Note: the PDK is modified. The flow below ran on IHP SG13G2 with a modified .lib file, in which the cells' delays, pin capacitances and power were randomly rescaled. The results are therefore not those of the original IHP SG13G2. The other PDK files (.lef, .gds, wire RC) are unchanged.

<file path="config.mk">
export PLATFORM = ihp-sg13g2
export DESIGN_NAME = instr_fetch_ctrl_flat
export DESIGN_NICKNAME = d
export VERILOG_FILES = /design/src/rtl/picorisc_fetch_pkg.sv /design/src/rtl/instr_fetch_ctrl_if.sv /design/src/rtl/fetch_ret_stack.sv /design/src/rtl/instr_fetch_ctrl.sv /design/src/flat_wrapper.sv
export SDC_FILE = /design/constraint.sdc
export NUM_CORES = 1
export LEC_CHECK = 0
export ABC_AREA = 1
export BUFFER_PORTS_ARGS = -buffer_cell sg13g2_buf_2
export CAP_MARGIN = 20
export CORE_MARGIN = 17
export CORE_UTILIZATION = 46
export DETAILED_ROUTE_END_ITERATION = 7
export LIB_FILES = /design/modified/sg13g2_stdcell_typ_1p20V_25C.lib
export PLACE_DENSITY_LB_ADDON = 0.08
export SETUP_SLACK_MARGIN = 0.4
export SLEW_MARGIN = 40
export SYNTH_ARGS = -nofsm -noshare
export SYNTH_HDL_FRONTEND = slang
export SYNTH_SLANG_ARGS = --single-unit
</file>
<file path="constraint.sdc">
create_clock -name i_clk -period 1.65 [get_ports i_clk]
set_input_delay 0.0825 -clock i_clk [delete_from_list [all_inputs] [get_ports i_clk]]
set_output_delay 0.0825 -clock i_clk [all_outputs]
set_load 0.01 [all_outputs]
</file>
<file path="src/rtl/picorisc_fetch_pkg.sv">
// Shared types and defaults for the picoRISC instruction-fetch sequencer.
package picorisc_fetch_pkg;

  localparam int PSIZE_DEF = 5;
  localparam int ISIZE_DEF = 20;

  typedef logic [PSIZE_DEF-1:0] pc_t;
  typedef logic [ISIZE_DEF-1:0] instr_t;

  localparam instr_t HALT_WORD_DEF = '1;

  typedef enum logic [1:0] {
    IDLE  = 2'd0,
    FETCH = 2'd1,
    HALT  = 2'd2
  } fetch_state_e;

endpackage

</file>
<file path="src/rtl/instr_fetch_ctrl_if.sv">
// Fetch-side bus: program memory address/data, IR handshake to decode, redirect requests and status.
interface instr_fetch_ctrl_if
  import picorisc_fetch_pkg::*;
#(
  parameter int PSIZE = PSIZE_DEF,
  parameter int ISIZE = ISIZE_DEF
);
  logic [PSIZE-1:0] pc_addr;
  logic [ISIZE-1:0] instr_code;
  logic [ISIZE-1:0] ir;
  logic             ir_valid;
  logic             ir_ready;
  logic             run;
  logic             branch_req;
  logic [PSIZE-1:0] branch_target;
  logic             call_req;
  logic             ret_req;
  logic             halted;
  logic             fault;

  modport master (
    output pc_addr, ir, ir_valid, halted, fault,
    input  instr_code, ir_ready, run, branch_req, branch_target, call_req, ret_req
  );

  modport slave (
    input  pc_addr, ir, ir_valid, halted, fault,
    output instr_code, ir_ready, run, branch_req, branch_target, call_req, ret_req
  );
endinterface

</file>
<file path="src/rtl/fetch_ret_stack.sv">
// Return-address LIFO for call/return; caller guarantees no push when full and no pop when empty.
module fetch_ret_stack #(
  parameter int DEPTH = 4,
  parameter int WIDTH = 5
) (
  input  logic             i_clk,
  input  logic             i_rst,
  input  logic             i_push,
  input  logic             i_pop,
  input  logic [WIDTH-1:0] i_data,
  output logic [WIDTH-1:0] o_data,
  output logic             o_full,
  output logic             o_empty
);
  localparam int AW = (DEPTH > 1) ? $clog2(DEPTH) : 1;
  localparam int CW = $clog2(DEPTH + 1);

  logic [WIDTH-1:0] r_mem [DEPTH];
  logic [CW-1:0]    r_cnt;
  logic [AW-1:0]    w_wr_idx;
  logic [AW-1:0]    w_top_idx;

  assign w_wr_idx  = AW'(r_cnt);
  assign w_top_idx = AW'(r_cnt - CW'(1));
  assign o_data    = r_mem[w_top_idx];
  assign o_full    = (r_cnt == CW'(DEPTH));
  assign o_empty   = (r_cnt == '0);

  always_ff @(posedge i_clk) begin
    if (i_rst) begin
      r_cnt <= '0;
    end else if (i_push && !o_full) begin
      r_cnt <= r_cnt + CW'(1);
    end else if (i_pop && !o_empty) begin
      r_cnt <= r_cnt - CW'(1);
    end
  end

  // Storage needs no reset; only the count defines what is live.
  always_ff @(posedge i_clk) begin
    if (i_push && !o_full) r_mem[w_wr_idx] <= i_data;
  end
endmodule

</file>
<file path="src/rtl/instr_fetch_ctrl.sv">
// Instruction-fetch sequencer: owns the PC, latches prog_mem data into IR, handles stall/redirect/halt.
// Optional call/return stack built only when FETCH_CALL_STACK_EN is defined.
//   state | meaning
//   IDLE  | not fetching; redirects move pc, decode may still drain ir
//   FETCH | capturing one instruction per cycle when ir is free or accepted
//   HALT  | stopped on HALT_WORD or stack fault; left only by reset
module instr_fetch_ctrl
  import picorisc_fetch_pkg::*;
#(
  parameter int               PSIZE       = PSIZE_DEF,
  parameter int               ISIZE       = ISIZE_DEF,
  parameter logic [ISIZE-1:0] HALT_WORD   = {ISIZE{1'b1}},
  parameter int               STACK_DEPTH = 4
) (
  input  logic                i_clk,
  input  logic                i_rst,
  instr_fetch_ctrl_if.master  bus
);
  fetch_state_e     r_state;
  logic [PSIZE-1:0] r_pc;
  logic [ISIZE-1:0] r_ir;
  logic             r_ir_valid;
  logic             r_halted;
  logic             r_fault;

  logic             w_ret_go;
  logic             w_call_go;
  logic             w_stk_fault;
  logic [PSIZE-1:0] w_top;
  logic             w_redir;
  logic [PSIZE-1:0] w_target;
  logic             w_active;

  assign w_active = (r_state != HALT);

`ifdef FETCH_CALL_STACK_EN
  logic w_full;
  logic w_empty;

  // Return beats call; an op that would over/underflow becomes a fault instead.
  assign w_ret_go    = w_active & bus.ret_req & ~w_empty;
  assign w_call_go   = w_active & ~bus.ret_req & bus.call_req & ~w_full;
  assign w_stk_fault = w_active & (bus.ret_req ? w_empty : (bus.call_req & w_full));

  fetch_ret_stack #(
    .DEPTH (STACK_DEPTH),
    .WIDTH (PSIZE)
  ) u_ret_stack (
    .i_clk   (i_clk),
    .i_rst   (i_rst),
    .i_push  (w_call_go),
    .i_pop   (w_ret_go),
    .i_data  (r_pc),
    .o_data  (w_top),
    .o_full  (w_full),
    .o_empty (w_empty)
  );
`else
  logic w_unused_stack;
  localparam int STACK_DEPTH_UNUSED = STACK_DEPTH;

  assign w_ret_go       = 1'b0;
  assign w_call_go      = 1'b0;
  assign w_stk_fault    = 1'b0;
  assign w_top          = '0;
  assign w_unused_stack = bus.call_req ^ bus.ret_req;
`endif

  assign w_redir  = w_ret_go | w_call_go | bus.branch_req;
  assign w_target = w_ret_go ? w_top : bus.branch_target;

  always_ff @(posedge i_clk) begin
    if (i_rst) begin
      r_state    <= IDLE;
      r_pc       <= '0;
      r_ir       <= '0;
      r_ir_valid <= 1'b0;
      r_halted   <= 1'b0;
      r_fault    <= 1'b0;
    end else begin
      if (r_ir_valid && bus.ir_ready) r_ir_valid <= 1'b0;
      unique case (r_state)
        IDLE: begin
          if (w_stk_fault) begin
            r_fault  <= 1'b1;
            r_halted <= 1'b1;
            r_state  <= HALT;
          end else begin
            if (w_redir) r_pc <= w_target;
            if (bus.run) r_state <= FETCH;
          end
        end
        FETCH: begin
          if (w_stk_fault) begin
            r_fault  <= 1'b1;
            r_halted <= 1'b1;
            r_state  <= HALT;
          end else if (w_redir) begin
            r_pc       <= w_target;
            r_ir_valid <= 1'b0;
            if (!bus.run) r_state <= IDLE;
          end else if (bus.run && (!r_ir_valid || bus.ir_ready)) begin
            r_ir       <= bus.instr_code;
            r_ir_valid <= 1'b1;
            r_pc       <= r_pc + PSIZE'(1);
            if (bus.instr_code == HALT_WORD) begin
              r_halted <= 1'b1;
              r_state  <= HALT;
            end
          end else if (!bus.run) begin
            r_state <= IDLE;
          end
        end
        HALT: begin
          r_state <= HALT;
        end
        default: r_state <= IDLE;
      endcase
    end
  end

  assign bus.pc_addr  = r_pc;
  assign bus.ir       = r_ir;
  assign bus.ir_valid = r_ir_valid;
  assign bus.halted   = r_halted;
  assign bus.fault    = r_fault;
endmodule

</file>
<file path="src/flat_wrapper.sv">
// flat-port wrapper written by rule: the top's interface ports become plain ports
module instr_fetch_ctrl_flat import picorisc_fetch_pkg::*;
#(
  parameter int               PSIZE       = PSIZE_DEF,
  parameter int               ISIZE       = ISIZE_DEF,
  parameter logic [ISIZE-1:0] HALT_WORD   = {ISIZE{1'b1}},
  parameter int               STACK_DEPTH = 4
)
  (i_clk, i_rst, bus_pc_addr, bus_ir, bus_ir_valid, bus_halted, bus_fault, bus_instr_code, bus_ir_ready, bus_run, bus_branch_req, bus_branch_target, bus_call_req, bus_ret_req);
  instr_fetch_ctrl_if #(.PSIZE(PSIZE), .ISIZE(ISIZE)) bus_i ();
  input  logic i_clk;
  input  logic i_rst;
  output wire logic [$bits(bus_i.pc_addr)-1:0] bus_pc_addr;
  output wire logic [$bits(bus_i.ir)-1:0] bus_ir;
  output wire logic [$bits(bus_i.ir_valid)-1:0] bus_ir_valid;
  output wire logic [$bits(bus_i.halted)-1:0] bus_halted;
  output wire logic [$bits(bus_i.fault)-1:0] bus_fault;
  input wire logic [$bits(bus_i.instr_code)-1:0] bus_instr_code;
  input wire logic [$bits(bus_i.ir_ready)-1:0] bus_ir_ready;
  input wire logic [$bits(bus_i.run)-1:0] bus_run;
  input wire logic [$bits(bus_i.branch_req)-1:0] bus_branch_req;
  input wire logic [$bits(bus_i.branch_target)-1:0] bus_branch_target;
  input wire logic [$bits(bus_i.call_req)-1:0] bus_call_req;
  input wire logic [$bits(bus_i.ret_req)-1:0] bus_ret_req;
  assign bus_pc_addr = bus_i.pc_addr;
  assign bus_ir = bus_i.ir;
  assign bus_ir_valid = bus_i.ir_valid;
  assign bus_halted = bus_i.halted;
  assign bus_fault = bus_i.fault;
  assign bus_i.instr_code = bus_instr_code;
  assign bus_i.ir_ready = bus_ir_ready;
  assign bus_i.run = bus_run;
  assign bus_i.branch_req = bus_branch_req;
  assign bus_i.branch_target = bus_branch_target;
  assign bus_i.call_req = bus_call_req;
  assign bus_i.ret_req = bus_ret_req;
  instr_fetch_ctrl #(.PSIZE(PSIZE), .ISIZE(ISIZE), .HALT_WORD(HALT_WORD), .STACK_DEPTH(STACK_DEPTH)) u_core (.i_clk(i_clk), .i_rst(i_rst), .bus(bus_i));
endmodule
</file>
<file path="ihp-sg13g2_excerpts/config.mk">
# Excerpt of ihp-sg13g2/config.mk
# A value set with ?= is a default, which the design's own settings replace.
export DONT_USE_CELLS += \
sg13g2_lgcp_1 \
sg13g2_sighold \
sg13g2_slgcp_1 \
sg13g2_dfrbp_2
export IO_PLACER_V ?= Metal2
export IO_PLACER_H ?= Metal3
export CORE_MARGIN ?= 17.5
export PLACE_DENSITY ?= 0.65
export MIN_ROUTING_LAYER    ?= Metal2
export MAX_ROUTING_LAYER    ?= Metal5
</file>
<file path="ihp-sg13g2_excerpts/tech.lef">
# Excerpt of ihp-sg13g2/lef/sg13g2_tech.lef
LAYER Metal1
  TYPE ROUTING ;
  DIRECTION HORIZONTAL ;
  PITCH 0.42 ;
  WIDTH 0.16 ;
END Metal1
LAYER Metal2
  TYPE ROUTING ;
  DIRECTION VERTICAL ;
  PITCH 0.48 ;
  WIDTH 0.20 ;
END Metal2
LAYER Metal3
  TYPE ROUTING ;
  DIRECTION HORIZONTAL ;
  PITCH 0.42 ;
  WIDTH 0.20 ;
END Metal3
LAYER Metal4
  TYPE ROUTING ;
  DIRECTION VERTICAL ;
  PITCH 0.48 ;
  WIDTH 0.20 ;
END Metal4
LAYER Metal5
  TYPE ROUTING ;
  DIRECTION HORIZONTAL ;
  PITCH 0.42 ;
  WIDTH 0.20 ;
END Metal5
# Excerpt of ihp-sg13g2/lef/sg13g2_stdcell.lef
SITE CoreSite
  CLASS CORE ;
  SIZE 0.48 BY 3.78 ;
END CoreSite
</file>
<file path="ihp-sg13g2_excerpts/setRC.tcl">
# Excerpt of ihp-sg13g2/setRC.tcl
# Resistance in kohm and capacitance in pF, per um of wire. Final timing uses extracted values instead.
set_layer_rc -layer Metal2 -resistance 2.53519E-03 -capacitance 1.69121E-04
set_layer_rc -layer Metal3 -resistance 1.54329E-03 -capacitance 1.82832E-04
set_layer_rc -layer Metal4 -resistance 6.31424E-04 -capacitance 1.66454E-04
set_layer_rc -layer Metal5 -resistance 6.84051E-04 -capacitance 8.57431E-05
set_wire_rc -signal -resistance 2.07259E-03 -capacitance 1.73072E-04
set_wire_rc -clock -resistance 2.48603E-03 -capacitance 1.44812E-04
</file>
<file path="ihp-sg13g2_excerpts/modified/cells.lib">
/* modified .lib: these are not the original PDK's values */
/* An excerpt, not the whole library; the values are the modified ones that the flow read. It holds,
   for a selection of cell families, the type with the most total area after synthesis. Some cells
   of the worst setup path after synthesis are included. Delay tables are given for some arcs of
   that path, cut to the rows and columns near its slews and loads. Of an arc's conditions, only
   those that set its delay on the path are kept. Further tables are examples, with their first few
   index points only. Everything else is left out. */
/* /design/modified/sg13g2_stdcell_typ_1p20V_25C.lib (modified) */
library (sg13g2_stdcell_typ_1p20V_25C) {
  delay_model : table_lookup;
  capacitive_load_unit (1,pf);
  leakage_power_unit : "1pW";
  time_unit : "1ns";
  voltage_unit : "1V";
  nom_voltage : 1.2;
  power_lut_template (POWER_7x7ds1) {
    variable_1 : input_transition_time;
    variable_2 : total_output_net_capacitance;
  }
  lu_table_template (TIMING_DELAY_7x7ds1) {
    variable_1 : input_net_transition;
    variable_2 : total_output_net_capacitance;
  }
  power_lut_template (passive_POWER_7x1ds1) {
    variable_1 : input_transition_time;
  }
  cell (sg13g2_a21oi_1) {
    area : 9.072;
    cell_leakage_power : 98.4502;
    pin (Y) {
      direction : "output";
      function : "!((A1*A2)+B1)";
      timing () {
        related_pin : "B1";
        timing_sense : negative_unate;
        timing_type : combinational;
        when : "(A1 * !A2)";
        cell_fall (TIMING_DELAY_7x7ds1) {
          index_1 ("0.0186, 0.0966, 0.174");
          index_2 ("0.001, 0.0234");
          values ( \
            "0.0389569, 0.130118", \
            "0.0770849, 0.210915", \
            "0.0973742, 0.271283" \
          );
        }
      }
    }
    pin (A1) {
      direction : "input";
      capacitance : 0.00373726;
    }
    pin (A2) {
      direction : "input";
      capacitance : 0.00378137;
    }
    pin (B1) {
      direction : "input";
      capacitance : 0.00356908;
    }
  }
  cell (sg13g2_buf_8) {
    area : 23.5872;
    cell_leakage_power : 332.491;
    pin (X) {
      direction : "output";
      function : "A";
      timing () {
        related_pin : "A";
        timing_sense : positive_unate;
        timing_type : combinational;
        cell_fall (TIMING_DELAY_7x7ds1) {
          index_1 ("0.0186, 0.0966");
          index_2 ("0.001, 0.1872");
          values ( \
            "0.0844747, 0.172303", \
            "0.134265, 0.223714" \
          );
        }
      }
    }
    pin (A) {
      direction : "input";
      capacitance : 0.0101076;
    }
  }
  cell (sg13g2_dfrbpq_1) {
    area : 48.9888;
    cell_leakage_power : 331.835;
    pin (Q) {
      direction : "output";
      function : "IQ";
      timing () {
        related_pin : "CLK";
        timing_sense : non_unate;
        timing_type : rising_edge;
        cell_rise (TIMING_DELAY_7x7ds1) {
          index_1 ("0.0186, 0.0966");
          index_2 ("0.001, 0.0234");
          values ( \
            "0.164128, 0.232634", \
            "0.203577, 0.272687" \
          );
        }
      }
    }
    pin (CLK) {
      direction : "input";
      capacitance : 0.00351749;
      internal_power () {
        rise_power (passive_POWER_7x1ds1) {
          index_1 ("0.0186, 0.0966, 0.174");
          values ( \
            "0.0115991, 0.0111935, 0.0112212" \
          );
        }
      }
    }
    pin (D) {
      direction : "input";
      capacitance : 0.00180292;
    }
    pin (RESET_B) {
      direction : "input";
      capacitance : 0.00646006;
    }
    ff (IQ,IQN) {
      clear : "RESET_B'";
      clocked_on : "CLK";
      next_state : "D";
    }
  }
  cell (sg13g2_inv_1) {
    area : 5.4432;
    cell_leakage_power : 40.322;
    pin (Y) {
      direction : "output";
      function : "!(A)";
    }
    pin (A) {
      direction : "input";
      capacitance : 0.0029248;
    }
  }
  cell (sg13g2_inv_4) {
    area : 10.8864;
    pin (Y) {
      direction : "output";
      function : "!(A)";
      timing () {
        related_pin : "A";
        timing_sense : negative_unate;
        timing_type : combinational;
        cell_fall (TIMING_DELAY_7x7ds1) {
          index_1 ("0.0186, 0.0966");
          index_2 ("0.001, 0.0936, 0.156");
          values ( \
            "0.0195175, 0.0865372, 0.128332", \
            "0.0383764, 0.141212, 0.186679" \
          );
        }
      }
    }
    pin (A) {
      direction : "input";
      capacitance : 0.0114455;
    }
  }
  cell (sg13g2_nand2_1) {
    area : 7.2576;
    cell_leakage_power : 42.2477;
    pin (Y) {
      direction : "output";
      function : "!(A*B)";
    }
    pin (A) {
      direction : "input";
      capacitance : 0.00271277;
    }
    pin (B) {
      direction : "input";
      capacitance : 0.00279943;
    }
  }
  cell (sg13g2_nand2_2) {
    area : 10.8864;
    pin (Y) {
      direction : "output";
      function : "!(A*B)";
      timing () {
        related_pin : "B";
        timing_sense : negative_unate;
        timing_type : combinational;
        cell_fall (TIMING_DELAY_7x7ds1) {
          index_1 ("0.0186, 0.0966, 0.174");
          index_2 ("0.001, 0.0468, 0.078");
          values ( \
            "0.0496389, 0.197114, 0.295522", \
            "0.0848861, 0.251826, 0.351294", \
            "0.104675, 0.29852, 0.402495" \
          );
        }
      }
    }
    pin (A) {
      direction : "input";
      capacitance : 0.00525612;
    }
    pin (B) {
      direction : "input";
      capacitance : 0.00537034;
    }
  }
  cell (sg13g2_nor2_1) {
    area : 7.2576;
    cell_leakage_power : 39.8033;
    pin (Y) {
      direction : "output";
      function : "!(A+B)";
      internal_power () {
        related_pin : "B";
        rise_power (POWER_7x7ds1) {
          index_1 ("0.0186, 0.0966");
          index_2 ("0.001, 0.0234");
          values ( \
            "0.00203968, 0.00242118", \
            "0.00196351, 0.00218989" \
          );
        }
      }
    }
    pin (A) {
      direction : "input";
      capacitance : 0.00304068;
    }
    pin (B) {
      direction : "input";
      capacitance : 0.00291906;
    }
  }
  cell (sg13g2_nor3_2) {
    area : 16.3296;
    pin (Y) {
      direction : "output";
      function : "!(A+B+C)";
      timing () {
        related_pin : "B";
        timing_sense : negative_unate;
        timing_type : combinational;
        cell_rise (TIMING_DELAY_7x7ds1) {
          index_1 ("0.0186, 0.0966, 0.174");
          index_2 ("0.001, 0.0468");
          values ( \
            "0.076343, 0.317886", \
            "0.105307, 0.352216", \
            "0.12249, 0.383116" \
          );
        }
      }
    }
    pin (A) {
      direction : "input";
      capacitance : 0.00575969;
    }
    pin (B) {
      direction : "input";
      capacitance : 0.0057518;
    }
    pin (C) {
      direction : "input";
      capacitance : 0.00557185;
    }
  }
  cell (sg13g2_o21ai_1) {
    area : 9.072;
    cell_leakage_power : 65.8528;
    pin (Y) {
      direction : "output";
      function : "!((A1+A2)*B1)";
      timing () {
        related_pin : "A2";
        timing_sense : negative_unate;
        timing_type : combinational;
        cell_rise (TIMING_DELAY_7x7ds1) {
          index_1 ("0.0186, 0.0966");
          index_2 ("0.001, 0.0234, 0.039");
          values ( \
            "0.064917, 0.240164, 0.359347", \
            "0.0975661, 0.279711, 0.399285" \
          );
        }
      }
      internal_power () {
        related_pin : "B1";
        rise_power (POWER_7x7ds1) {
          index_1 ("0.0186, 0.0966");
          index_2 ("0.001, 0.0234");
          values ( \
            "0.00214041, 0.00278949", \
            "0.00194658, 0.00249118" \
          );
        }
      }
    }
    pin (A1) {
      direction : "input";
      capacitance : 0.00333783;
    }
    pin (A2) {
      direction : "input";
      capacitance : 0.00330719;
    }
    pin (B1) {
      direction : "input";
      capacitance : 0.00317753;
    }
  }
  cell (sg13g2_tiehi) {
    area : 7.2576;
    cell_leakage_power : 31.9364;
    pin (L_HI) {
      direction : "output";
      function : "1";
    }
  }
  cell (sg13g2_xnor2_1) {
    area : 14.5152;
    cell_leakage_power : 81.8021;
    pin (Y) {
      direction : "output";
      function : "!(A^B)";
      timing () {
        related_pin : "A";
        timing_sense : non_unate;
        timing_type : combinational;
        cell_rise (TIMING_DELAY_7x7ds1) {
          index_1 ("0.0186, 0.0966");
          index_2 ("0.001, 0.0234, 0.039");
          values ( \
            "0.0935613, 0.320634, 0.475317", \
            "0.140933, 0.375963, 0.531272" \
          );
        }
      }
    }
    pin (A) {
      direction : "input";
      capacitance : 0.0053407;
    }
    pin (B) {
      direction : "input";
      capacitance : 0.00483389;
    }
  }
}
</file>
(results with the modified .lib)
== After elaboration in Yosys (flattened, before gate mapping) ==
Cells that the tools add are included.

* Bits in registers: 29
* Bits of input ports: 32
* Word-level logic and storage cells: 38

* Add/subtract/negate cells: 1
* Equality and inequality tests: 7
* Mux-type cells: 14
* Bitwise logic cells: 1
* Reduce and logical (&&, ||, !) cells: 10

{| class="wikitable"
|+ Operator list
! operator !! number
|-
| equality test 20 bit, second input constant || 1
|-
| 2-to-1 mux 5 bit || 3
|-
| 2-to-1 mux 2 bit || 5
|-
| one-hot mux 5 bit (2 select lines) || 1
|-
| one-hot mux 2 bit (3 select lines) || 1
|-
| AND reduction 3 bit || 2
|-
| adder 5 x 1 -> 5 bit, second input constant || 1
|-
| 2-to-1 mux 1 bit || 4
|-
| inequality test 2 bit, second input constant || 2
|-
| inequality test 4 bit, second input constant || 1
|-
| AND reduction 4 bit || 1
|-
| inequality test 3 x 2 -> 1 bit, second input constant || 1
|-
| equality test 2 x 1 -> 1 bit, second input constant || 1
|-
| equality test 2 bit, second input constant || 1
|-
| logical AND 1 bit || 2
|-
| zero test 2 bit || 1
|-
| AND reduction 2 bit || 1
|-
| nonzero test 2 bit || 1
|-
| zero test 1 bit || 1
|-
| logical OR 1 bit || 1
|-
| inverter 1 bit || 1
|}

== Depth between registers and ports, before layout ==
* Word-level depth: 6
* Depth in mapped cells: 9

== Least setup slack after synthesis ==
No wires, ideal clock.

* Path kind: flip-flop to flip-flop
* Start: reg u_core.r_state[0]
* End: reg u_core.r_ir[15], in the netlist u_core.bus.ir[15]
* Arrival time: 1001 ps
* Data required time: 1511 ps
* Setup slack: 510 ps
* Cell stages (with the launch flop): 8
* Path buffers: 2
* Cells stage by stage: dfrbpq_1 -> inv_4 -> nor3_2 -> nand2_2 -> buf_8 -> buf_8 -> o21ai_1 -> a21oi_1

* Longest elaborated chain between the ends: 2

{| class="wikitable"
|+ RTL lines
! item !! RTL line !! text
|-
| start: declaration || instr_fetch_ctrl.sv:19 || <nowiki>fetch_state_e r_state;</nowiki>
|-
| start signal: assignment || instr_fetch_ctrl.sv:74 || <nowiki>r_state <= IDLE;</nowiki>
|-
| start signal: assignment || instr_fetch_ctrl.sv:87 || <nowiki>r_state <= HALT;</nowiki>
|-
| start signal: assignment || instr_fetch_ctrl.sv:90 || <nowiki>if (bus.run) r_state <= FETCH;</nowiki>
|-
| equality test 2 x 1 -> 1 bit || instr_fetch_ctrl.sv:82 || <nowiki>unique case (r_state)</nowiki>
|-
| AND reduction 3 bit (no line) || n/a ||
|-
| end signal: assignment || instr_fetch_ctrl.sv:103 || <nowiki>r_ir <= bus.instr_code;</nowiki>
|-
| end: declaration || instr_fetch_ctrl.sv:21 || <nowiki>logic [ISIZE-1:0] r_ir;</nowiki>
|}

Every way passes these cells.
A chain may end at the register's enable or synchronous reset.

== Final worst setup path ==
* Start: reg u_core.r_state[0]
* End: reg u_core.r_ir[11], in the netlist u_core.bus.ir[11]

The elaborated chain is that of the path after synthesis.

== The excerpt's cells in the synthesized netlist ==
{| class="wikitable"
|+ Cells by type
! cell type !! number !! area of all instances (µm²)
|-
| dfrbpq_1 || 29 || 1420.7
|-
| o21ai_1 || 25 || 226.8
|-
| nor2_1 || 29 || 210.5
|-
| a21oi_1 || 23 || 208.7
|-
| inv_1 || 29 || 157.9
|-
| buf_8 || 4 || 94.3
|-
| nand2_1 || 13 || 94.3
|-
| nor3_2 || 2 || 32.7
|-
| xnor2_1 || 1 || 14.5
|-
| inv_4 || 1 || 10.9
|-
| nand2_2 || 1 || 10.9
|-
| tiehi || 1 || 7.3
|-
| types not in the excerpt (9) || 29 || 274.0
|-
| all cells || 187 || 2763.3
|}

== Cell delays on the worst setup path before layout ==
No wires, ideal clock.

* Path kind: flip-flop to flip-flop
* Launch clock arrival: 0.0000 ns

{| class="wikitable"
|+ Arcs
! cell type !! timing arc !! edges !! input slew (ns) !! fanout !! load (pF) !! arc delay (ns) !! arrival at the output (ns)
|-
| dfrbpq_1 || CLK -> Q || rise -> rise || 0.0000 || 3 || 0.0183 || 0.2075 || 0.2075
|-
| inv_4 || A -> Y || rise -> fall || 0.0877 || 3 || 0.0142 || 0.0503 || 0.2578
|-
| nor3_2 || B -> Y || fall -> rise || 0.0343 || 4 || 0.0145 || 0.1538 || 0.4116
|-
| nand2_2 || B -> Y || rise -> fall || 0.1513 || 1 || 0.0099 || 0.1352 || 0.5468
|-
| buf_8 || A -> X || fall -> fall || 0.0845 || 9 || 0.0679 || 0.1586 || 0.7053
|-
| buf_8 || A -> X || fall -> fall || 0.0568 || 10 || 0.0352 || 0.1251 || 0.8304
|-
| o21ai_1 || A2 -> Y || fall -> rise || 0.0400 || 1 || 0.0037 || 0.0949 || 0.9253
|-
| a21oi_1 || B1 -> Y || rise -> fall || 0.0840 || 1 || 0.0018 || 0.0756 || 1.0009
|}

* Arrival time: 1.0009 ns
* Data required time: 1.5108 ns
* Setup slack: 0.5099 ns

(results with the modified .lib)
==> flow_results.org <==
** Layout
- Non-Filler Cell Area, Final :: 0.00382 mm^2
- Final non-filler cell total :: 303
- Total area of multi-input combinational cells :: 0.00107 mm^2
- Fill cells in the final layout number 330.
- Across the whole layout, storage elements account for 0.00142 mm^2.
- Relative to the synthesized area, the layout overhead comes to 38.2%.
- Of the cells placed in the final design, the portion with a size suffix greater than 1 is 32.0%.
- For this run, the post-layout net count is 334.
- Antenna diode count :: 0

** Pwr
- For this design the total switching power over the nets is 341 uW.
- Clock network fraction of design power :: 26.1%
- Internal power consumption :: 1440 uW
- Net switching share of the total power :: 19.1%
- Of the total power, registers draw 60.6%.
- Power spread over the standard cell area amounts to 466 mW/mm^2.
- Combinational share of power :: 13.4%
- The worst-case IR drop observed on VDD is 0.00581 V.
- Static power due to leakage :: 0.0778 uW

** Critical path
- The signal on the critical path passes through inv_4 > nor3_2 > nand2_2 > buf_2 > buf_4 > o21ai_1 > a21oi_1.
- Critical-path top delay cell :: dfrbpq_2
- Worst-case reg-to-reg path depth :: 7
- The critical path is of the flop to flop type.
- Critical path startpoint category :: flop
- Worst-case register-to-register setup slack :: 0.35 ns
- Slowest Stage Delay on Critical Path :: 0.22 ns
- Endpoint kind of the worst setup timing path :: flop
- Reg-to-reg startpoint :: u_core.r_state[0]$_SDFFE_PP0P_
- Together, buffers and inverters on the worst path number 3.
- Crit path arrival time :: 1.47 ns
- Crit Path Max Fanout :: 8
- Worst reg2reg path endpoint :: u_core.bus.ir[11]$_SDFFE_PP0P_
- Data on the critical path is required at its endpoint by 1.82 ns.
- On the critical path the largest part of the delay comes from buffers and inverters.

** Clock tree
- The tree built by TritonCTS fans out to 29 sinks.
- The later pin in the worst-skew pair is clocked with a latency of 0.32 ns.
- Root Buffer :: buf_4
- In this run the number of H-tree levels came out at 3.
- TritonCTS clock tree :: built
- Clock transition at the register clock pins on the worst setup and hold paths after CTS :: 0.06 ns
- Clock tree synthesis inserted a total of 9 buffers.
- The longest clock path from root to sink contains 2 buffers.

** Worst hold path
- For hold timing, the worst endpoint is u_core.bus.ir[0]$_SDFFE_PP0P_.
- Hold Crit Depth :: 3
- The startpoint identified for the worst hold timing path is bus_instr_code[0].
- The worst hold path belongs to the class input port to flop.

** Synth
- Dominant register cell in the synthesized netlist :: dfrbpq_1
- Multiplexer cells account for 0% of the synthesized area.
- Top cells by area, synth :: dfrbpq_1 51%, o21ai_1 8.2%, nor2_1 7.6%, a21oi_1 7.6%, inv_1 5.7%
- The share of the Yosys chip area taken by registers is 51.4%.
- Avg Cell Area, Syn :: 14.8 um^2
- Library cells used by synthesis :: 21
- Compound-Gate Fraction of Synth Area :: 15.8%
- After Yosys synthesis, and, or, nand and nor cells account for 20.8% of the synthesized area.
- After Yosys synthesis, XOR and XNOR cells account for 0.525% of the synthesized area.
- Cell count after synthesis :: 187
- dfrbpq_1 takes more of the synthesized area than any other cell.
- Flop and latch count out of synthesis :: 29
- After synthesis the cells add up to 0.00276 mm^2.
- By area, the combinational part of the netlist is dominated by simple AND/OR/NAND/NOR gates.
- In this run the biggest area consumer among cell types represents 51.4% of the synthesized area.
- Most frequent cells after synthesis :: 29 x dfrbpq_1, 29 x inv_1, 29 x nor2_1
- For this run, the number of Yosys warnings is 1.

** STA
- Derived from the worst setup path, the maximum achievable clock frequency is 0.768 GHz.
- The worst path in the final design needs a cycle of 1.30 ns, including I/O delays and setup.
- The clock arrives with 0.00533 ns of skew.
- Setup violators final :: 0
- Tcrit/Tclk final :: 78.9%
- RSZ-0062 raised after global routing :: yes
- Slew Limit Fails :: 0
- The hold violation count in the final report came to 0.
- Max-Slew Margin vs Limit :: 91.1%
- In the final timing run, aggregate negative setup slack is 0 ns.
- Tightest Pin Transition :: 0.224 ns
- The number of max-fanout violations in the final report came to 0.

** Global routing
- The total overflow left after global routing is 0.
- Maximum number of pins on one net before global-route repair :: 9
- Vias in the first global route :: 1439
- Global-route wire length before repair :: 8.31 mm
- The initial antenna violation count was 0.
- Gr usage total :: 6.28%

** Route
- Once detail routing completed, the nets flagged for antenna violations numbered 0.
- Via/cell ratio :: 4.64
- Via Count :: 1407
- After detailed routing, the average wire length per cell comes to 18.2 um.
- Violation count after the first detailed-route iteration :: 42
- DRC Markers :: 0
- For this block, the routed nets add up to 5.53 mm of wire.
- Pre-antenna DRT Iters :: 4

** Floorplan
- Measured along the y axis, the die boundary spans 112 um.
- Total Die Area :: 0.0124 mm^2
- During tapcell insertion the tool placed 0 well taps.
- Chip width :: 112 um
- For this configuration, the core starts out at a cell density of 47.6%.
- Placeable core area :: 0.00581 mm^2
- IO Pins :: 60
- Core Rows :: 20

** Placed design
- Summing all placed instances gives a cell area of 0.00344 mm^2.
- Buffers placed on the I/O ports in this run total 56.
- Post-DP HPWL :: 4.21 mm
- Placed cells :: 274
- Routability-driven placement finished with a final weighted congestion of 0.508.

** Flow run
- Max Cap Violations :: 0

** Run status
- Status :: complete, no violations
worst register-to-register path: stages (launching register included):
cell      delay [ns]
dfrbpq_2        0.22
inv_4           0.04
nor3_2          0.16
nand2_2         0.20
buf_2           0.18
buf_4           0.14
o21ai_1         0.11
a21oi_1         0.11
cells in the final DEF (no fill, tap or decap), drive strengths merged:
master       instances
xnor2                1
tiehi               29
nand2b               3
dfrbpq              29
a21oi               23
nand3b               1
o21ai               25
nor2                30
buf                 93
tielo                1
inv                 31
dlygate4sd3          2
nor3                10
nor2b               11
nand2               14
through the flow:
stage / power, uW / util (%) / hold slack (ns) / worst slack [ns]
finish: 1780 / 65.8 / 0.0342 / 0.348
global route: 1860 / 65.8 / 0.0178 / 0.234
CTS: 1770 / 64.0 / 0.00508 / 0.386
detailed placement: 1300 / 59.3 / 0.317 / 0.224
global placement: 1290 / 59.3 / 0.316 / 0.262
floorplan: 1220 / - / 0.146 / 0.510
layer usage:
| layer | routed length, um | vias to the layer above | global-route usage, % |
|---|---|---|---|
| Metal2 | 2990 | 580 | 15.4 |
| Metal4 | 72 | 0 | 0.117 |
| Metal1 | - | 814 | - |
| Metal5 | 0 | - | 0 |
| Metal3 | 2470 | 13 | 10.3 |
what timing repair did:
action                                  4_1_cts  5_1_grt
endpoints found under the setup margin       22       28
setup buffers                                11        4
endpoints found under the hold margin         4        1
hold buffers                                  1        1
gates resized for setup                       7       14
pin swaps                                     4       10
kinds of logic (layout without fill, tap and decap cells):
group,Yosys count,count (layout)
AO/OA/AOI/OAI,48,48
other,2,30
XOR/XNOR,1,1
AND/OR/NAND/NOR,69,69
buffers and inverters,38,126
flip-flops,29,29
power by group through the flow:
stage | registers [uW] | logic, uW | clock network, uW
after CTS | 1080 | 219 | 475
after detailed placement | 1090 | 201 | 0
final | 1080 | 238 | 464
after global placement | 1090 | 201 | 0
after floorplan | 1100 | 117 | 0
after global routing | 1080 | 263 | 515
registers in the layout, summed over array words and instances (netlist names):
| signal | cells |
|---|---|
| u_core.bus.halted | 1 |
| u_core.r_state | 2 |
| u_core.bus.ir | 20 |
| u_core.bus.pc_addr | 5 |
| u_core.bus.ir_valid | 1 |
how the worst max path moves through the flow:
stage / cells past startpoint / start / to / slack (ns)
after global routing: 7 / u_core.r_state[0]$_SDFFE_PP0P_ / u_core.bus.ir[3]$_SDFFE_PP0P_ / 0.23
after CTS: 7 / u_core.bus.ir_valid$_SDFF_PP0_ / u_core.bus.ir[11]$_SDFFE_PP0P_ / 0.39
after floorplan: 7 / u_core.r_state[0]$_SDFFE_PP0P_ / u_core.bus.ir[15]$_SDFFE_PP0P_ / 0.51
final: 7 / u_core.r_state[0]$_SDFFE_PP0P_ / u_core.bus.ir[11]$_SDFFE_PP0P_ / 0.35
after detailed placement: 7 / u_core.r_state[0]$_SDFFE_PP0P_ / u_core.bus.ir[16]$_SDFFE_PP0P_ / 0.22
after global placement: 7 / u_core.r_state[0]$_SDFFE_PP0P_ / u_core.bus.ir[13]$_SDFFE_PP0P_ / 0.26
area by class of cell:
cell class | instances | area share [%]
Clock buffer | 12 | 4.13
Inverter | 31 | 4.94
Multi-Input combinational cell | 118 | 27.9
Sequential cell | 29 | 37.3
Tie cell | 30 | 5.70
Timing Repair Buffer | 83 | 20.0
Power figures use the tool's default switching activity.
